[config.mk]
export PLATFORM = ihp-sg13g2
export DESIGN_NAME = div_unit
export DESIGN_NICKNAME = d
export VERILOG_FILES = /design/src/rtl/common_types_pkg.sv /design/src/rtl/div_restore_step.sv /design/src/rtl/div_unit.sv
export SDC_FILE = /design/constraint.sdc
export NUM_CORES = 1
export LEC_CHECK = 0
export BUFFER_PORTS_ARGS = -buffer_cell sg13g2_buf_2
export CAP_MARGIN = 20
export CELL_PAD_IN_SITES_DETAIL_PLACEMENT = 0
export CELL_PAD_IN_SITES_GLOBAL_PLACEMENT = 1
export CORE_UTILIZATION = 30
export CTS_BUF_LIST = sg13g2_buf_4 sg13g2_buf_8
export DETAILED_ROUTE_END_ITERATION = 8
export PLACE_DENSITY = 0.63
export SETUP_SLACK_MARGIN = 0.5
export SLEW_MARGIN = 20
export SYNTH_ARGS = -nofsm -noshare
export SYNTH_HDL_FRONTEND = slang
export SYNTH_SLANG_ARGS = --single-unit
[constraint.sdc]
create_clock -name clk -period 6.3 [get_ports clk]
set_input_delay 0.315 -clock clk [delete_from_list [all_inputs] [get_ports clk]]
set_output_delay 0.315 -clock clk [all_outputs]
set_load 0.01 [all_outputs]
[src/rtl/common_types_pkg.sv]
// Shared core types: word/register widths and the divider's operation and state encodings.
package common_types_pkg;

    localparam int unsigned WORD_W = 32;
    localparam int unsigned REG_W  = 5;

    typedef enum logic [1:0] {
        DIV_S = 2'd0,
        DIV_U = 2'd1,
        REM_S = 2'd2,
        REM_U = 2'd3
    } div_op_t;

    typedef enum logic [1:0] {
        DIV_IDLE = 2'd0,
        DIV_BUSY = 2'd1,
        DIV_FIX  = 2'd2,
        DIV_DONE = 2'd3
    } div_state_t;

    function automatic logic div_op_signed(input div_op_t op);
        return (op == DIV_S) || (op == REM_S);
    endfunction

    function automatic logic div_op_is_rem(input div_op_t op);
        return (op == REM_S) || (op == REM_U);
    endfunction

endpackage

[src/rtl/div_restore_step.sv]
// One radix-2 restoring division step on the {rem, quo} pair; purely combinational.
module div_restore_step
    import common_types_pkg::*;
#(
    parameter int unsigned WORD_W = 32
) (
    input  logic [WORD_W-1:0] rem_i,
    input  logic [WORD_W-1:0] quo_i,
    input  logic [WORD_W-1:0] divisor_i,
    output logic [WORD_W-1:0] rem_c_o,
    output logic [WORD_W-1:0] quo_c_o
);

    logic [WORD_W:0] rem_sh;
    logic [WORD_W:0] trial;

    // Shifted partial remainder is always below 2*divisor, so W+1 bits hold the trial sign.
    always_comb begin
        rem_sh = {rem_i, quo_i[WORD_W-1]};
        trial  = rem_sh - {1'b0, divisor_i};
        if (!trial[WORD_W]) begin
            rem_c_o = trial[WORD_W-1:0];
            quo_c_o = {quo_i[WORD_W-2:0], 1'b1};
        end else begin
            rem_c_o = rem_sh[WORD_W-1:0];
            quo_c_o = {quo_i[WORD_W-2:0], 1'b0};
        end
    end

endmodule

[src/rtl/div_unit.sv]
// Iterative restoring divider for RV32M DIV/DIVU/REM/REMU in EXECUTE; drives div_ready to the hazard unit.
// Optional: DIV_FAST_SPECIAL_EN resolves divide-by-zero and signed overflow in a single cycle.
module div_unit
    import common_types_pkg::*;
#(
    parameter int unsigned WORD_W = 32
) (
    input  logic              clk,
    input  logic              rst,
    input  logic              div_en,
    input  div_op_t           div_op,
    input  logic [WORD_W-1:0] a,
    input  logic [WORD_W-1:0] b,
    input  logic              advance,
    input  logic              flush,
    output logic [WORD_W-1:0] result,
    output logic              div_ready,
    output logic              busy
);

    localparam int unsigned CNT_W = $clog2(WORD_W) + 1;

    div_state_t        state_q;
    div_op_t           op_q;
    logic [WORD_W-1:0] rem_q;
    logic [WORD_W-1:0] quo_q;
    logic [WORD_W-1:0] divisor_q;
    logic              sign_quo_q;
    logic              sign_rem_q;
    logic [CNT_W-1:0]  cnt_q;
    logic [WORD_W-1:0] result_q;
    logic              ready_q;
    logic              busy_q;

    logic              op_signed_c;
    logic [WORD_W-1:0] a_abs_c;
    logic [WORD_W-1:0] b_abs_c;
    logic              sign_quo_c;
    logic              sign_rem_c;
    logic              special_c;
    logic [WORD_W-1:0] special_res_c;
    logic [WORD_W-1:0] rem_d;
    logic [WORD_W-1:0] quo_d;
    logic [WORD_W-1:0] quo_fix_c;
    logic [WORD_W-1:0] rem_fix_c;

    // Operand conditioning at start: magnitudes and result signs for signed ops.
    always_comb begin
        op_signed_c = div_op_signed(div_op);
        a_abs_c     = a;
        b_abs_c     = b;
        if (op_signed_c && a[WORD_W-1]) begin
            a_abs_c = -a;
        end
        if (op_signed_c && b[WORD_W-1]) begin
            b_abs_c = -b;
        end
        sign_quo_c = op_signed_c & (a[WORD_W-1] ^ b[WORD_W-1]);
        sign_rem_c = op_signed_c & a[WORD_W-1];
    end

`ifdef DIV_FAST_SPECIAL_EN
    localparam logic [WORD_W-1:0] MIN_NEG = {1'b1, {(WORD_W-1){1'b0}}};

    // Architectural results for the two cases the iteration would otherwise grind through.
    always_comb begin
        special_c     = 1'b0;
        special_res_c = '0;
        if (b == '0) begin
            special_c     = 1'b1;
            special_res_c = div_op_is_rem(div_op) ? a : '1;
        end else if (op_signed_c && (a == MIN_NEG) && (b == '1)) begin
            special_c     = 1'b1;
            special_res_c = div_op_is_rem(div_op) ? '0 : MIN_NEG;
        end
    end
`else
    assign special_c     = 1'b0;
    assign special_res_c = '0;
`endif

    div_restore_step #(
        .WORD_W (WORD_W)
    ) u_step (
        .rem_i     (rem_q),
        .quo_i     (quo_q),
        .divisor_i (divisor_q),
        .rem_c_o   (rem_d),
        .quo_c_o   (quo_d)
    );

    // Sign fix-up; a zero divisor keeps the all-ones quotient unsigned.
    always_comb begin
        quo_fix_c = quo_q;
        rem_fix_c = rem_q;
        if (sign_quo_q && (divisor_q != '0)) begin
            quo_fix_c = -quo_q;
        end
        if (sign_rem_q) begin
            rem_fix_c = -rem_q;
        end
    end

    always_ff @(posedge clk) begin
        if (rst) begin
            state_q    <= DIV_IDLE;
            op_q       <= DIV_U;
            rem_q      <= '0;
            quo_q      <= '0;
            divisor_q  <= '0;
            sign_quo_q <= 1'b0;
            sign_rem_q <= 1'b0;
            cnt_q      <= '0;
            result_q   <= '0;
            ready_q    <= 1'b0;
            busy_q     <= 1'b0;
        end else if (flush) begin
            state_q <= DIV_IDLE;
            ready_q <= 1'b0;
            busy_q  <= 1'b0;
        end else begin
            unique case (state_q)
                DIV_IDLE: begin
                    if (div_en) begin
                        op_q       <= div_op;
                        quo_q      <= a_abs_c;
                        divisor_q  <= b_abs_c;
                        sign_quo_q <= sign_quo_c;
                        sign_rem_q <= sign_rem_c;
                        rem_q      <= '0;
                        cnt_q      <= CNT_W'(WORD_W);
                        if (special_c) begin
                            result_q <= special_res_c;
                            ready_q  <= 1'b1;
                            state_q  <= DIV_DONE;
                        end else begin
                            busy_q  <= 1'b1;
                            state_q <= DIV_BUSY;
                        end
                    end
                end
                DIV_BUSY: begin
                    rem_q <= rem_d;
                    quo_q <= quo_d;
                    cnt_q <= cnt_q - CNT_W'(1);
                    if (cnt_q == CNT_W'(1)) begin
                        state_q <= DIV_FIX;
                    end
                end
                DIV_FIX: begin
                    result_q <= div_op_is_rem(op_q) ? rem_fix_c : quo_fix_c;
                    busy_q   <= 1'b0;
                    ready_q  <= 1'b1;
                    state_q  <= DIV_DONE;
                end
                DIV_DONE: begin
                    if (advance) begin
                        ready_q <= 1'b0;
                        state_q <= DIV_IDLE;
                    end
                end
                default: begin
                    state_q <= DIV_IDLE;
                    ready_q <= 1'b0;
                    busy_q  <= 1'b0;
                end
            endcase
        end
    end

    assign result    = result_q;
    assign div_ready = ready_q;
    assign busy      = busy_q;

endmodule
==> results.sh, run 1 <==
export IMPL_setup_viol=0
export IMPL_ys_types=37
export IMPL_num_tap_cells=0
export IMPL_maxCapViolCount=0
export IMPL_metal4_wirelength_um=1030
export IMPL_slew_headroom_pct=84.5
export IMPL_tightest_slew_ns=0.389
export IMPL_synthTopCellsByArea="dfrbpq_1 33%, nand2_1 7.4%, nor2_1 7.3%, xnor2_1 6.3%, o21ai_1 5.8%"
export IMPL_cts_resized=0
export IMPL_routedWlPerCell_um=26.5
export IMPL_firstDrtPassIters=4
export IMPL_io_pins=105
export IMPL_startpoint="divisor_q[12]"
export IMPL_crit_required_ns=6.48
export IMPL_synthSimpleGateAreaFrac_pct=34.2
export IMPL_drc=0
export IMPL_period_minus_slack_ns=3.35
export IMPL_synthMuxAreaShare_pct=0.176
export IMPL_routed_top_layer="Metal5"
export IMPL_arrival_ns=3.53
export IMPL_drive_gt1_share_pct=9.21
export IMPL_finalCritPeriodShare_pct=53.2
export IMPL_critPathLaunchType="flop"
export IMPL_wl_metal2_um=25800
export IMPL_chipWidth_um=297
export IMPL_dieArea_um2=88500
export IMPL_synth_top_area_share_pct=33.4
export IMPL_fmax_mhz=298
export IMPL_syn_inst=1592
export IMPL_cts_max_level=5
export IMPL_worstReg2RegEnd="rem_q[1]"
export IMPL_hold_class="in2reg"
export IMPL_overflow=0
export IMPL_die_h_um=297
export IMPL_hold_viol_final=0
export IMPL_final_common_cell="nand2_1"
export IMPL_layout_common_cells="211 x nand2_1, 209 x nor2_1, 141 x dfrbpq_1, 141 x tiehi"
export IMPL_cp_end_kind="flop"
export IMPL_drv_fanout=1
export IMPL_drt_initial_drc_count=491
export IMPL_reg2reg_from="divisor_q[12]"
export IMPL_power_density_nw_per_um2=106
export IMPL_hold_buffers=0
export IMPL_power_leakage_nw=2870
export IMPL_cts_tree="done"
export IMPL_crit_end="rem_q[1]"
export IMPL_antenna_cells=0
export IMPL_grt_max_degree=17
export IMPL_rrSetupSlack_ns=2.95
export IMPL_area_growth_pct=13.3
export IMPL_rr_worst_depth=18
export IMPL_dr_wl_metal3_um=23000
export IMPL_core_um2=68400
export IMPL_seq_area_frac_synth_pct=33.4
export IMPL_synth_comb_area_leader="simple AND/OR/NAND/NOR gates"
export IMPL_dp_slack_ns=2.99
export IMPL_run_status="complete, but fails checks"
export IMPL_clk_latency_ns=0.31
export IMPL_cts_max_path_buffers=3
export IMPL_grt_pass1_wl_um=77100
export IMPL_grt_pass1_vias=11400
export IMPL_finalNetCount=1939
export IMPL_cts_root_buf="buf_8"
export IMPL_design_area_um2=23400
export IMPL_vias=11000
export IMPL_crit_fanout=8
export IMPL_post_drt_via_cell_ratio=5.86
export IMPL_hpwlAfterDp_um=41300
export IMPL_placed_area_um2=22200
export IMPL_violations="fanout limit"
export IMPL_netlist_area_um2=20700
export IMPL_synthFlopType="dfrbpq_1"
export IMPL_setup_tns_final_ns=0
export IMPL_wl_um=49800
export IMPL_ys_ff_latch=141
export IMPL_antenna_found_initial=0
export IMPL_synth_compound_area_share_pct=12.8
export IMPL_post_cts_setup_buffer_count=0
export IMPL_cts_buffers=49
export IMPL_final_max_slew_viol_count=0
export IMPL_placement_io_buffers=104
export IMPL_gp_congestion=0.498
export IMPL_grt_usage_pct=7.46
export IMPL_hp_start="flush"
export IMPL_synth_xor_area_share_pct=11.0
export IMPL_vdd_drop_max_uv=2580
export IMPL_num_rows=69
export IMPL_syn_area_per_cell_um2=13.0
export IMPL_postRouteAntennaNets=0
export IMPL_clock_sinks=141
export IMPL_fin_ws_ns=2.95
export IMPL_worstSetupPathType="reg2reg"
export IMPL_rsz0062_at_grt="false"
export IMPL_clock_skew_ns=0.00797
export IMPL_path_clk_slew_ns=0.03
export IMPL_yosys_area_top_type="dfrbpq_1"
export IMPL_start_util_pct=30.2
export IMPL_yosys_warnings=1
[cell type report]
cell class / count / area [um2]
fill: 4663 / 45000
inverter: 60 / 328
sequential: 141 / 6910
clock inverter: 13 / 70.8
clock buffer: 49 / 1160
multi-input combinational: 1239 / 12000
timing repair buffer: 236 / 1900
tie: 141 / 1020
[synth_stat cells (4+ instances only)]
cell	count
nand3b_1	6
xor2_1	66
nor4_2	9
nand2_1	211
nand2b_2	5
xnor2_1	90
buf_8	9
nor2b_1	36
or4_1	35
and3_1	7
buf_4	5
buf_1	109
nor4_1	16
inv_1	59
nor3_1	55
a22oi_1	9
a21o_1	5
and2_1	7
a21oi_1	122
nand4_1	44
or3_1	8
nand3_1	82
dfrbpq_1	141
and4_1	4
nand2b_1	47
a221oi_1	12
o21ai_1	132
or2_1	15
nor2_1	209
buf_2	26
[critical path, cell delays in order (launching register included)]
cell and delay [ns]:
dfrbpq_1 0.24, nand2b_1 0.11, nand4_1 0.19, nor4_1 0.26, o21ai_1 0.19, nand4_1 0.09, and4_2 0.21, o21ai_1 0.10
nand4_1 0.07, nand4_1 0.18, nand4_1 0.13, and4_1 0.23, nor3_1 0.08, nor4_2 0.33, buf_1 0.24, buf_1 0.18
buf_1 0.18, or4_1 0.12, nand4_1 0.10
[power breakdown]
group          total [mW]  switching [mW]  internal (mW)
Combinational       0.296           0.180          0.116
Sequential           1.29          0.0344           1.25
Clock               0.890           0.313          0.575
Total                2.47           0.527           1.94
[per-layer routing]
metal   GRT usage, %  up-vias
Metal4         0.116        2
Metal3          12.6      160
Metal5             0        -
Metal2          17.6     4990
Metal1             -     5852
[stage by stage]
step / instances / hold WS, ns / total power [mW] / util [%]
after floorplan: 1732 / 0.284 / 1.50 / -
after global placement: 1817 / 0.278 / 1.59 / 32.4
after detailed placement: 1817 / 0.281 / 1.59 / 32.4
after CTS: 1879 / 0.144 / 2.49 / 34.2
after global routing: 1879 / 0.138 / 2.58 / 34.2
final: 1879 / 0.181 / 2.47 / 34.2
[worst min-delay path by stage]
stage	to	cells after the start
after floorplan	sign_quo_q	2
after global placement	result[27]	2
after detailed placement	result[30]	2
after CTS	op_q[1]	3
after global routing	op_q[1]	3
final	busy	2
[cells by family (layout without fill, tap and decap cells)]
| group | count (synthesis) | in the layout |
|---|---|---|
| XOR/XNOR | 156 | 156 |
| AND/OR/NAND/NOR | 801 | 801 |
| buffers and inverters | 211 | 358 |
| multiplexers | 2 | 2 |
| flip-flops | 141 | 141 |
| other | 1 | 141 |
| AO/OA/AOI/OAI | 280 | 280 |
[registers in the layout, summed over array words and instances, names as in the netlist]
name / count
quo_q: 32
rem_q: 32
divisor_q: 32
busy: 1
op_q: 1
state_q: 2
sign_rem_q: 1
div_ready: 1
cnt_q: 6
result: 32
sign_quo_q: 1
Power figures use the tool's default switching activity.
==> run 2: changes to the inputs <==
--- a/config.mk
+++ b/config.mk
@@ -5,6 +5,7 @@
 export SDC_FILE = /design/constraint.sdc
 export NUM_CORES = 1
 export LEC_CHECK = 0
+export ABC_AREA = 1
 export BUFFER_PORTS_ARGS = -buffer_cell sg13g2_buf_2
 export CAP_MARGIN = 20
 export CELL_PAD_IN_SITES_DETAIL_PLACEMENT = 0
@@ -12,7 +13,7 @@
 export CORE_UTILIZATION = 30
 export CTS_BUF_LIST = sg13g2_buf_4 sg13g2_buf_8
 export DETAILED_ROUTE_END_ITERATION = 8
-export PLACE_DENSITY = 0.63
+export PLACE_DENSITY = 0.64
 export SETUP_SLACK_MARGIN = 0.5
 export SLEW_MARGIN = 20
 export SYNTH_ARGS = -nofsm -noshare
==> constraint.sdc (replaced) <==
create_clock -name clk -period 3.1 [get_ports clk]
set_input_delay 0.155 -clock clk [delete_from_list [all_inputs] [get_ports clk]]
set_output_delay 0.155 -clock clk [all_outputs]
set_load 0.01 [all_outputs]
==> run 2 against run 1 <==
Critical path depth rose by 27. Core utilization grew 11 points. Cell area rose by 22%. Final cell count up 34%. Clock skew down 0.0022 ns. The flow finishes with violations (fanout limit, setup timing). Routed wire length up 18%. Worst setup slack worse by 3.5 ns. Fmax down 7.2%. Worst hold slack got worse by 0.12 ns. Combinational power grew to 4.7 times the previous value. First-iteration DRC count rose by 110%.
==> results.sh, run 2 <==
export IMPL_num_tap_cells=0
export IMPL_pwr_share_seq_pct=44.9
export IMPL_num_rows=66
export IMPL_synth_comb_area_leader="simple AND/OR/NAND/NOR gates"
export IMPL_drc=0
export IMPL_area_growth_pct=49.7
export IMPL_vias=13700
export IMPL_p_sw_share_pct=24.2
export IMPL_postRouteAntennaNets=0
export IMPL_cts_buffers=49
export IMPL_setup_viol=47
export IMPL_run_status="complete, but fails checks"
export IMPL_rrSetupSlack_ns=-0.51
export IMPL_setup_tns_final_ns=-13.41
export IMPL_final_max_slew_viol_count=0
export IMPL_worstSetupPathType="reg2reg"
export IMPL_cp_slowest_stage_delay_ns=0.20
export IMPL_syn_inst=1547
export IMPL_cts_tree="done"
export IMPL_grt_usage_pct=8.77
export IMPL_hold_ws_ns=0.0565
export IMPL_power_density_nw_per_um2=205
export IMPL_fin_ws_ns=-0.511
export IMPL_vdd_drop_max_uv=15800
export IMPL_grt_pass1_wl_um=85200
export IMPL_grt_pass1_vias=13200
export IMPL_post_drt_via_cell_ratio=5.48
export IMPL_period_minus_slack_ns=3.61
export IMPL_overflow=0
export IMPL_power_leakage_nw=2280
export IMPL_antenna_cells=0
export IMPL_hold_path_end="divisor_q[31]"
export IMPL_final_common_cell="buf_1"
export IMPL_dp_slack_ns=-0.386
export IMPL_io_pins=105
export IMPL_critPathLaunchType="flop"
export IMPL_path_common_cell="buf_2"
export IMPL_core_um2=62900
export IMPL_cts_root_buf="buf_8"
export IMPL_yosys_warnings=1
export IMPL_synthTopCellsByArea="dfrbpq_1 36%, a21oi_1 12%, nand2_1 10%, o21ai_1 7.0%, nand3_1 6.1%"
export IMPL_hold_class="in2reg"
export IMPL_seq_area_frac_synth_pct=36.2
export IMPL_dieArea_um2=82500
export IMPL_design_area_um2=28600
export IMPL_whs_path_depth=3
export IMPL_routedWlPerCell_um=23.5
export IMPL_drive_gt1_share_pct=19.5
export IMPL_cts_max_path_buffers=3
export IMPL_crit_required_ns=3.29
export IMPL_hpwlAfterDp_um=37900
export IMPL_cp_end_kind="flop"
export IMPL_worstReg2RegEnd="result[6]"
export IMPL_syn_area_per_cell_um2=12.3
export IMPL_arrival_ns=3.80
export IMPL_start_util_pct=30.4
export IMPL_synthMuxAreaShare_pct=0
export IMPL_clock_skew_ns=0.00577
export IMPL_drv_fanout=1
export IMPL_clock_sinks=141
export IMPL_fmax_mhz=277
export IMPL_slew_headroom_pct=85.0
export IMPL_clkPwrFrac_pct=31.3
export IMPL_synthFlopType="dfrbpq_1"
export IMPL_yosys_area_top_type="dfrbpq_1"
export IMPL_synth_compound_area_share_pct=22.0
export IMPL_wl_um=58900
export IMPL_chipWidth_um=287
export IMPL_yosysMostFrequentCell="nand2_1"
export IMPL_firstDrtPassIters=5
export IMPL_placement_io_buffers=104
export IMPL_maxCapViolCount=0
export IMPL_internal_power_mw=4.43
export IMPL_ys_types=33
export IMPL_ys_ff_latch=141
export IMPL_netlist_area_um2=19100
export IMPL_cp_slowest_cell="dfrbpq_2"
export IMPL_drt_initial_drc_count=1010
export IMPL_crit_fanout=3
export IMPL_tightest_slew_ns=0.377
export IMPL_path_clk_slew_ns=0.03
export IMPL_synth_top_area_share_pct=36.2
export IMPL_finalCritPeriodShare_pct=116
export IMPL_die_h_um=287
export IMPL_p_comb_share_pct=23.7
export IMPL_gp_congestion=0.487
export IMPL_finalPower_mw=5.85
export IMPL_fin_cells=2509
export IMPL_rr_worst_depth=45
export IMPL_layout_common_cells="636 x buf_1, 227 x nand2_1, 203 x a21oi_1"
export IMPL_reg2reg_from="quo_q[2]"
export IMPL_finalNetCount=2568
export IMPL_hp_start="b[31]"
export IMPL_crit_family="buffers and inverters"
export IMPL_hold_viol_final=0
export IMPL_clk_latency_ns=0.31
export IMPL_synth_xor_area_share_pct=5.17
export IMPL_synthSimpleGateAreaFrac_pct=27.5
export IMPL_synthTopCellsByCount="268 x nand2_1, 250 x a21oi_1, 147 x o21ai_1"
export IMPL_grt_max_degree=17
export IMPL_p_switching_mw=1.42
export IMPL_final_util_pct=45.5
export IMPL_rsz0062_at_grt="true"
export IMPL_path_buf_inv=38
export IMPL_placed_area_um2=21900
export IMPL_violations="fanout limit, setup timing"
export IMPL_cts_max_level=5
export IMPL_antenna_found_initial=0
export IMPL_dp_cells=1885
run 2: changes by cell type after synthesis, sizes merged, moves of 46 or more:
cell   previous run  this run
a21oi           122       253
inv              60       152
nor2            209       122
nand2           211       277
buf             151       100
nand3            82       129
xor2             66        20
run 2: how the worst max path moves through the flow:
stage               slack, ns     start  depth (start not counted)    endpoint
floorplan                0.19  quo_q[2]                         36  result[31]
global placement        -0.35      a[0]                         38   quo_q[31]
detailed placement      -0.39      a[1]                         38   quo_q[31]
CTS                      0.02      a[0]                         38   quo_q[31]
global route            -0.71  rem_q[0]                         47    rem_q[4]
finish                  -0.51  quo_q[2]                         45   result[6]
run 2: worst reg2reg max path: cells and delay by family, from the launching register on:
family / cells / stage delay (ns)
buffers and inverters: 38 / 2.73
AO/OA/AOI/OAI: 2 / 0.14
AND/OR/NAND/NOR: 5 / 0.42
flip-flops: 1 / 0.20
run 2: cell families (layout without fill, tap and decap cells):
family,after synthesis,after routing
xor+xnor,68,68
other cells,1,141
flops,141,141
simple gates,634,634
compound gates,451,451
buf+inv,252,1074
run 2: layout make-up:
cell class | instances | area, um2
Clock buffer | 49 | 1160
Tie cell | 141 | 1020
Timing Repair Buffer | 859 | 7360
Multi-Input combinational cell | 1153 | 11100
Clock inverter | 14 | 76.2
Sequential cell | 141 | 6920
Fill cell | 3978 | 34300
Inverter | 152 | 992
run 2: what timing repair did:
action                                  CTS  global route
endpoints found under the hold margin     2             1
setup buffers                           462            97
gates resized for setup                  34           245
endpoints found under the setup margin   51            75
hold buffers                              1             1
pin swaps                                43           100
run 2: routing by layer:
| metal | vias to the layer above | routed length, um | global-route usage (%) |
|---|---|---|---|
| Metal5 | - | 70 | 0 |
| Metal4 | 11 | 5220 | 1.58 |
| Metal3 | 601 | 22000 | 12.4 |
| Metal2 | 6063 | 31700 | 22.2 |
| Metal1 | 7062 | - | - |
run 2: power by group through the flow:
| stage | clock (mW) | combinational (mW) | sequential, mW |
|---|---|---|---|
| global route | 1.96 | 1.51 | 2.63 |
| CTS | 1.86 | 1.07 | 2.63 |
| finish | 1.83 | 1.39 | 2.63 |
| floorplan | 0 | 0.481 | 2.63 |
| detailed placement | 0 | 0.715 | 2.65 |
| global placement | 0 | 0.711 | 2.65 |
==> run 3: changes to the inputs <==
==> constraint.sdc (replaced) <==
create_clock -name clk -period 3.1 [get_ports clk]
set_input_delay 0.62 -clock clk [delete_from_list [all_inputs] [get_ports clk]]
set_output_delay 0.62 -clock clk [all_outputs]
set_load 0.01 [all_outputs]
==> run 3 against run 2 <==
The run still ends with fanout limit, setup timing unresolved. Register-to-register slack worse by 0.16 ns. Core utilization up 2.5 points. Final cell count up 8.0%. Sequential share of layout area down 1.3 points. Worst hold slack better by 0.23 ns. Routed wire length up 8.4%. Sequential power about the same. Via count up 8.7%. First-iteration DRC count up 8.2%. Die area unchanged. Fmax down 4.4%.
==> results.sh, run 3 (synthesis results as in run 2) <==
export IMPL_vdd_drop_max_uv=5300
export IMPL_regArea_um2=6920
export IMPL_cts_tree="done"
export IMPL_slew_headroom_pct=80.7
export IMPL_placement_io_buffers=104
export IMPL_finalCritPeriodShare_pct=122
export IMPL_crit_required_ns=3.30
export IMPL_grt_max_degree=17
export IMPL_setup_viol=52
export IMPL_hold_class="reg2reg"
export IMPL_wl_metal2_um=33300
export IMPL_area_growth_pct=57.9
export IMPL_final_util_pct=48.0
export IMPL_cp_end_kind="flop"
export IMPL_period_minus_slack_ns=3.78
export IMPL_arrival_ns=3.97
export IMPL_postRouteAntennaNets=0
export IMPL_clock_sinks=141
export IMPL_dieArea_um2=82500
export IMPL_core_um2=62900
export IMPL_path_clk_slew_ns=0.03
export IMPL_grt_pass1_vias=13800
export IMPL_clk_latency_ns=0.32
export IMPL_crit_fanout=2
export IMPL_gp_congestion=0.485
export IMPL_routedWlPerCell_um=23.6
export IMPL_hold_buffers=0
export IMPL_maxCapViolCount=0
export IMPL_dp_slack_ns=-0.257
export IMPL_violations="fanout limit, setup timing"
export IMPL_final_max_slew_viol_count=0
export IMPL_worstSetupPathType="reg2reg"
export IMPL_dr_wl_metal3_um=22900
export IMPL_critPathLaunchType="flop"
export IMPL_overflow=0
export IMPL_finalPower_mw=5.98
export IMPL_die_h_um=287
export IMPL_io_pins=105
export IMPL_cts_max_path_buffers=3
export IMPL_grt_use_metal2_pct=24.1
export IMPL_post_drt_via_cell_ratio=5.51
export IMPL_run_status="complete, but fails checks"
export IMPL_multiInputGateArea_um2=11200
export IMPL_layout_common_cells="802 x buf_1, 233 x buf_2, 212 x nand2_1"
export IMPL_cp_slowest_stage_delay_ns=0.23
export IMPL_path_common_cell="buf_1"
export IMPL_num_rows=66
export IMPL_fin_ws_ns=-0.676
export IMPL_clock_skew_ns=0.0138
export IMPL_dp_cells=1937
export IMPL_power_leakage_nw=2210
export IMPL_cts_max_level=5
export IMPL_grtUsagemetal4_pct=2.13
export IMPL_drc=0
export IMPL_hold_viol_final=0
export IMPL_drv_fanout=1
export IMPL_cts_buffers=49
export IMPL_start_util_pct=30.4
export IMPL_fin_cells=2710
export IMPL_antenna_found_initial=0
export IMPL_antenna_cells=0
export IMPL_metal4_wirelength_um=7630
export IMPL_finalNetCount=2769
export IMPL_rsz0062_at_grt="true"
export IMPL_chipWidth_um=287
export IMPL_tightest_slew_ns=0.484
export IMPL_cp_slowest_cell="dfrbpq_2"
export IMPL_fill_cells=3843
export IMPL_global_route_peak_usage_layer="Metal2"
export IMPL_num_tap_cells=0
export IMPL_drt_initial_drc_count=1093
export IMPL_globalRoutemetal3Util_pct=12.7
export IMPL_fmax_mhz=265
export IMPL_power_density_nw_per_um2=198
export IMPL_vias=14900
export IMPL_grt_pass1_wl_um=91100
export IMPL_hpwlAfterDp_um=38500
export IMPL_wl_um=63900
export IMPL_drive_gt1_share_pct=20.7
export IMPL_cts_root_buf="buf_8"
export IMPL_grt_usage_pct=9.40
export IMPL_firstDrtPassIters=5
export IMPL_final_common_cell="buf_1"
export IMPL_design_area_um2=30200
export IMPL_placed_area_um2=22300
-- run 3: changes by cell type in the layout (fill, tap and decap cells not counted), moves of 15 or more --
cell     change
a21oi_1     -18
a21oi_2     +18
buf_1      +166
buf_2       +50
buf_8       -16
nand2_1     -15
nand2_2     +15
-- run 3: path summary, 6_finish.rpt --
path | end | cells after the start | slack, ns | startpoint
max | rem_q[12] | 46 | -0.68 | quo_q[31]
min | busy | 2 | 0.28 | busy
max reg2reg | rem_q[12] | 46 | -0.68 | quo_q[31]
min reg2reg | busy | 2 | 0.28 | busy
-- run 3: stage by stage --
stage / setup TNS, ns / hold slack [ns]
2_1_floorplan: 0 / 0.278
3_3_place_gp: -3.76 / 0.279
3_5_place_dp: -6.19 / 0.283
4_1_cts: -0.107 / 0.289
5_1_grt: -33.12 / 0.300
6_report: -20.48 / 0.284
-- run 3: layer usage --
| metal | part of all wire, % | vias to the layer above |
|---|---|---|
| Metal4 | 12 | 16 |
| Metal5 | 0.060 | - |
| Metal2 | 52 | 6580 |
| Metal1 | - | 7460 |
| Metal3 | 36 | 874 |
-- run 3: where the power goes --
part           internal [mW]  total, mW  switching (mW)
Clock                   1.17       1.84           0.665
Combinational          0.747       1.52           0.769
Sequential              2.57       2.63          0.0604
Total                   4.49       5.98            1.49
-- run 3: area by class of cell --
class | count | area share [%]
inverters | 152 | 3.31
clock buffers | 49 | 3.83
tie cells | 141 | 3.39
repair buffers | 1060 | 29.1
flip-flops and latches | 141 | 22.9
clock inverters | 14 | 0.253
multi-input cells | 1153 | 37.2
-- run 3: repair_timing --
action                                  CTS  global route
cloned                                    0             0
setup buffers                           573           137
pin swaps                                94           125
resized for setup                        93           235
endpoints found under the setup margin   59            79
-- run 3: critical path: cells and delay by family, from the launching register on --
kind            cells  cell delay (ns)
flops               1             0.23
compound gates      2             0.14
buf+inv            28             1.99
simple gates       16             1.29
